## config.mk

```make
export PLATFORM = ihp-sg13g2
export DESIGN_NAME = seg7_scan_driver
export DESIGN_NICKNAME = d
export VERILOG_FILES = /design/src/rtl/seg7_pkg.sv /design/src/rtl/bcd_to_seg7.sv /design/src/rtl/seg7_scan_driver.sv
export SDC_FILE = /design/constraint.sdc
export NUM_CORES = 1
export LEC_CHECK = 0
export BUFFER_PORTS_ARGS = -buffer_cell sg13g2_buf_2
export CAP_MARGIN = 20
export CELL_PAD_IN_SITES_DETAIL_PLACEMENT = 1
export CELL_PAD_IN_SITES_GLOBAL_PLACEMENT = 1
export CORE_MARGIN = 20
export CORE_UTILIZATION = 35
export DETAILED_ROUTE_END_ITERATION = 12
export HOLD_SLACK_MARGIN = 0.05
export PLACE_DENSITY_LB_ADDON = 0.1
export SETUP_SLACK_MARGIN = 0.15
export SYNTH_ARGS = -nofsm -noshare
export SYNTH_HDL_FRONTEND = slang
export SYNTH_HIERARCHICAL = 1
export SYNTH_SLANG_ARGS = --single-unit
```

## constraint.sdc

```tcl
create_clock -name clk100Mhz -period 1.35 [get_ports clk100Mhz]
set_input_delay 0.2025 -clock clk100Mhz [delete_from_list [all_inputs] [get_ports clk100Mhz]]
set_output_delay 0.2025 -clock clk100Mhz [all_outputs]
set_load 0.005 [all_outputs]
```

## src/rtl/seg7_pkg.sv

```systemverilog
// Shared segment patterns (active-low, {g,f,e,d,c,b,a}) and digit index type
// for the 4-digit 7-segment scan driver.
package seg7_pkg;

   typedef logic [1:0] digit_idx_t;

   localparam logic [6:0] SEG_0     = 7'h40;
   localparam logic [6:0] SEG_1     = 7'h79;
   localparam logic [6:0] SEG_2     = 7'h24;
   localparam logic [6:0] SEG_3     = 7'h30;
   localparam logic [6:0] SEG_4     = 7'h19;
   localparam logic [6:0] SEG_5     = 7'h12;
   localparam logic [6:0] SEG_6     = 7'h02;
   localparam logic [6:0] SEG_7     = 7'h78;
   localparam logic [6:0] SEG_8     = 7'h00;
   localparam logic [6:0] SEG_9     = 7'h10;
   localparam logic [6:0] SEG_DASH  = 7'h3F;
   localparam logic [6:0] SEG_BLANK = 7'h7F;

endpackage

```

## src/rtl/bcd_to_seg7.sv

```systemverilog
// Combinational BCD nibble to active-low segment pattern; non-BCD codes show a dash.
module bcd_to_seg7
   import seg7_pkg::*;
(
   input  logic [3:0] nibble,
   output logic [6:0] seg
);

   always_comb begin
      case (nibble)
         4'd0:    seg = SEG_0;
         4'd1:    seg = SEG_1;
         4'd2:    seg = SEG_2;
         4'd3:    seg = SEG_3;
         4'd4:    seg = SEG_4;
         4'd5:    seg = SEG_5;
         4'd6:    seg = SEG_6;
         4'd7:    seg = SEG_7;
         4'd8:    seg = SEG_8;
         4'd9:    seg = SEG_9;
         default: seg = SEG_DASH;
      endcase
   end

endmodule

```

## src/rtl/seg7_scan_driver.sv

```systemverilog
// Time-multiplexed 4-digit common-anode driver with per-frame snapshot,
// anti-ghosting guard cycles and optional leading-zero blanking.
module seg7_scan_driver
   import seg7_pkg::*;
#(
   parameter int CLK_HZ     = 100_000_000,
   parameter int REFRESH_HZ = 1000,
   parameter int GUARD      = 1,
   parameter int DP_DIGIT   = 2,
   parameter int BLANK_LZ   = 1
)
(
   input  logic        clk100Mhz,
   input  logic        rst,
   input  logic [15:0] display_bcd,
   input  logic        dp,
   output logic [3:0]  an,
   output logic [6:0]  seg,
   output logic        dp_n,
   output logic        frame_done
);

   localparam int DIV = CLK_HZ / REFRESH_HZ;
   localparam int CW  = (DIV > 2) ? $clog2(DIV) : 1;
   localparam logic [CW-1:0] CNT_MAX = CW'(DIV - 1);
   localparam digit_idx_t    DP_IDX  = digit_idx_t'(DP_DIGIT);

   logic [CW-1:0] cnt;
   digit_idx_t    idx;
   logic [15:0]   snap_bcd;
   logic          snap_dp;

   logic       slot_end;
   logic       frame_end;
   logic       in_guard;
   logic       blank;
   logic [3:0] nibble;
   logic [6:0] seg_dec;
   logic [3:0] lz;

   assign slot_end  = (cnt == CNT_MAX);
   assign frame_end = slot_end && (idx == 2'd3);
   assign in_guard  = (int'(cnt) < GUARD);
   assign nibble    = snap_bcd[4*idx +: 4];

   // lz[i]: nibble i and every higher nibble are zero; digit 0 is never blanked
   always_comb begin
      lz[3] = (snap_bcd[15:12] == 4'h0);
      lz[2] = lz[3] && (snap_bcd[11:8] == 4'h0);
      lz[1] = lz[2] && (snap_bcd[7:4] == 4'h0);
      lz[0] = 1'b0;
   end

   assign blank = (BLANK_LZ != 0) && lz[idx] && !(snap_dp && (idx <= DP_IDX));

   bcd_to_seg7 u_dec (
      .nibble (nibble),
      .seg    (seg_dec)
   );

   always_ff @(posedge clk100Mhz or posedge rst) begin
      if (rst) begin
         cnt        <= '0;
         idx        <= '0;
         snap_bcd   <= '0;
         snap_dp    <= 1'b0;
         an         <= 4'hF;
         seg        <= SEG_BLANK;
         dp_n       <= 1'b1;
         frame_done <= 1'b0;
      end else begin
         cnt <= slot_end ? '0 : cnt + CW'(1);
         if (slot_end)
            idx <= idx + 2'd1;
         // Capture only at the frame boundary so a frame never mixes two values
         if (frame_end) begin
            snap_bcd <= display_bcd;
            snap_dp  <= dp;
         end
         frame_done <= frame_end;
         if (in_guard || blank) begin
            an   <= 4'hF;
            seg  <= SEG_BLANK;
            dp_n <= 1'b1;
         end else begin
            an   <= ~(4'b0001 << idx);
            seg  <= seg_dec;
            dp_n <= ~(snap_dp && (idx == DP_IDX));
         end
      end
   end

endmodule

```

==> reports/results.txt <==
Antenna Diode Count - 0
Worst-Skew Late Latency - 0.23 ns
CTS Buffer Depth - 2
Hold Vio Cnt, Final - 0
most common cell after layout, fill and taps aside - dfrbpq_1
H-tree levels - 3
P&R area growth vs syn - 16.3%
I/O pin count - 32
Reg power frac - 75.1%
Distinct cells, synth - 29
via/cell ratio - 5.91
Sw Ratio - 13.8%
DR iter-0 viols - 94
status - completed
Psw - 0.353 mW
hold wc startpoint - dp
Place WS - 0.0889 ns
Placed Area - 4740 µm²
gpl congestion - 0.533
Tmin final - 1.18 ns
Setup violations, final - 0
top fanout value on the critical path - 6
Critical Path Max Stage Delay - 0.33 ns
GRT Total Usage - 4.55%
Post-Syn Area per Cell - 20.4 µm²
first-pass GRT wire length - 12.0 mm
Worst Path Arrival - 1.30 ns
Post-route DRC - 0
Initial Utilization - 37.0%
num rows - 28
synthesized area - 4370 µm²
Critical Path Source - idx[0]
crit path cell chain - mux4_1 -> buf_8 -> xnor2_1 -> a22oi_1 -> a21oi_1 -> and2_1
Initial DRT Pass Iterations - 2
routed len/inst - 25.9 µm
largest area contributor in the netlist - dfrbpq_1
RSZ-0062 raised after global routing - true
largest net degree at the start of global routing - 9
CP required - 1.46 ns
Gate Count Post-Synth - 214
clock root cell - buf_4
Final #Nets - 309
hold buffer count at cts - 0
CP Class - reg2reg
max_cap viols - 0
final period utilization - 87.7%
post-route ant nets - 0
register bit total from synthesis - 49
Layout fillers - 797
CP bufs+invs - 1
maximum vdd drop - 4.99 mV
initial antenna violation count - 0
drt total wl - 7.65 mm
Setup TNS - 0 ns
CTS tree - done
Final Max Slew Viols - 0
# port buffers - 31
Final Power - 2.55 mW
pwr dens - 502 nW/µm²
number of global-route vias before repair - 1,911
gr ovfl total - 0
Worst slew margin - 90.2%
Core ar. - 11,800 µm²
crit path capture type - flip-flop
most frequent cells in the layout - dfrbpq_1 (43), buf_2 (36), buf_1 (35)
hold_ws - 0.157 ns
share of the synthesized area in the top cell type - 55.0%
Horiz. Die Dim - 152 µm
Gate power share - 1.7%
Syn Nets - 233
crit path max-delay cell type - mux4_1
P_leak - 420 nW
Cell Int Power - 2.19 mW
dpl hpwl - 5.78 mm
Num CTS Buffers - 9
layout cell share with drive strength beyond 1 - 21.7%
max-fanout violation count - 0
CTS sink cnt - 49
tapcells inserted - 0
post-layout worst setup margin - 0.166 ns
worst min-delay path category - in2reg
Slew @ Worst Pin - 0.246 ns
clock slew at reported path FFs - 0.05 ns
Layout Skew - 0.00646 ns
Ys Warns - 4
top cell family by delay on the critical path - multiplexers
design area - 5070 µm²
via count - 1,742
sequential share of the synthesized area - 55.0%
clock network power share - 23.2%
synth top area cells - dfrbpq_1 (55%), mux2_1 (7.5%), xnor2_1 (3.7%)
DIE AREA - 23,000 µm²
startpoint types - flip-flop
Die H - 152 µm
reg2reg start - idx[0]
f_max - 844 MHz
-- per-stage QoR --
stage | cells | utilization [%]
3_5_place_dp | 264 | 40.3
3_3_place_gp | 263 | 40.2
6_report | 295 | 43.1
2_1_floorplan | 214 | -
5_1_grt | 295 | 43.1
4_1_cts | 281 | 41.8
-- per-layer routing --
layer | wire, µm | vias to the layer above | track usage (%)
Metal5 | 0 | - | 0
Metal4 | 0 | 0 | 0
Metal3 | 3720 | 0 | 8.04
Metal2 | 3920 | 799 | 10.4
Metal1 | - | 943 | -
-- area by class of cell --
cell class / instances / area [µm²] / share of cell area (%)
inverters: 20 / 111 / 2.18
clock inverters: 7 / 38.1 / 0.751
multi-input cells: 134 / 1690 / 33.4
clock buffers: 9 / 131 / 2.57
repair buffers: 76 / 689 / 13.6
flip-flops and latches: 49 / 2410 / 47.5
-- Yosys cell counts --
| cell | n |
|---|---|
| nand3_1 | 8 |
| or2_1 | 2 |
| dfrbpq_1 | 49 |
| mux4_1 | 4 |
| nor2_2 | 2 |
| buf_8 | 1 |
| xor2_1 | 6 |
| or3_1 | 1 |
| and2_1 | 14 |
| nand2_1 | 8 |
| nor2b_1 | 1 |
| buf_2 | 2 |
| a22oi_1 | 2 |
| buf_1 | 6 |
| nor4_1 | 7 |
| nor3_1 | 2 |
| and3_1 | 6 |
| a221oi_1 | 1 |
| xnor2_1 | 11 |
| nand4_1 | 6 |
| a21oi_1 | 12 |
| buf_16 | 2 |
| and4_1 | 5 |
| o21ai_1 | 4 |
| mux2_1 | 18 |
| nor2_1 | 9 |
| inv_1 | 20 |
| or4_1 | 4 |
| nor4_2 | 1 |
-- cell families after synthesis --
kind of cell / Yosys count / synth area share, %
xor gates and xnor gates: 17 / 5.65
muxes: 22 / 11.0
AOI/OAI and AO/OA: 19 / 4.15
and+or+nand+nor: 76 / 17.7
DFF: 49 / 55.0
buffers and inverters: 31 / 6.53
-- power groups by stage --
stage	clock network (mW)	logic (mW)	registers, mW
final	0.591	0.0426	1.91
after global routing	0.664	0.0472	1.91
after CTS	0.609	0.0436	1.91
after detailed placement	0	0.0437	1.94
after global placement	0	0.0428	1.94
after floorplan	0	0.0136	1.94
-- flip-flops by register name, summed over array words and instances, names as in the netlist --
signal      flops
snap_bcd       16
snap_dp         1
frame_done      1
cnt            17
dp_n            1
an              4
seg             7
idx             2
-- final timing paths --
path | end | slack (ns) | cells past startpoint
worst max-delay path | seg[1] | 0.17 | 6
worst min-delay path | snap_dp | 0.16 | 2
worst min register to register | cnt[14] | 0.31 | 1
min in group asynchronous | cnt[0] | 0.24 | 2
worst max register to register | seg[1] | 0.17 | 6
max in group asynchronous | snap_bcd[0] | 0.61 | 5
-- what timing repair did --
action                                  in CTS  in global routing
gates resized for setup                      5                  9
setup buffers                                1                 14
endpoints found under the setup margin      25                 28
hold endpoints to repair                     0                  0
pin swaps                                    1                  7
Note: power is estimated with default switching activity, not from simulation.
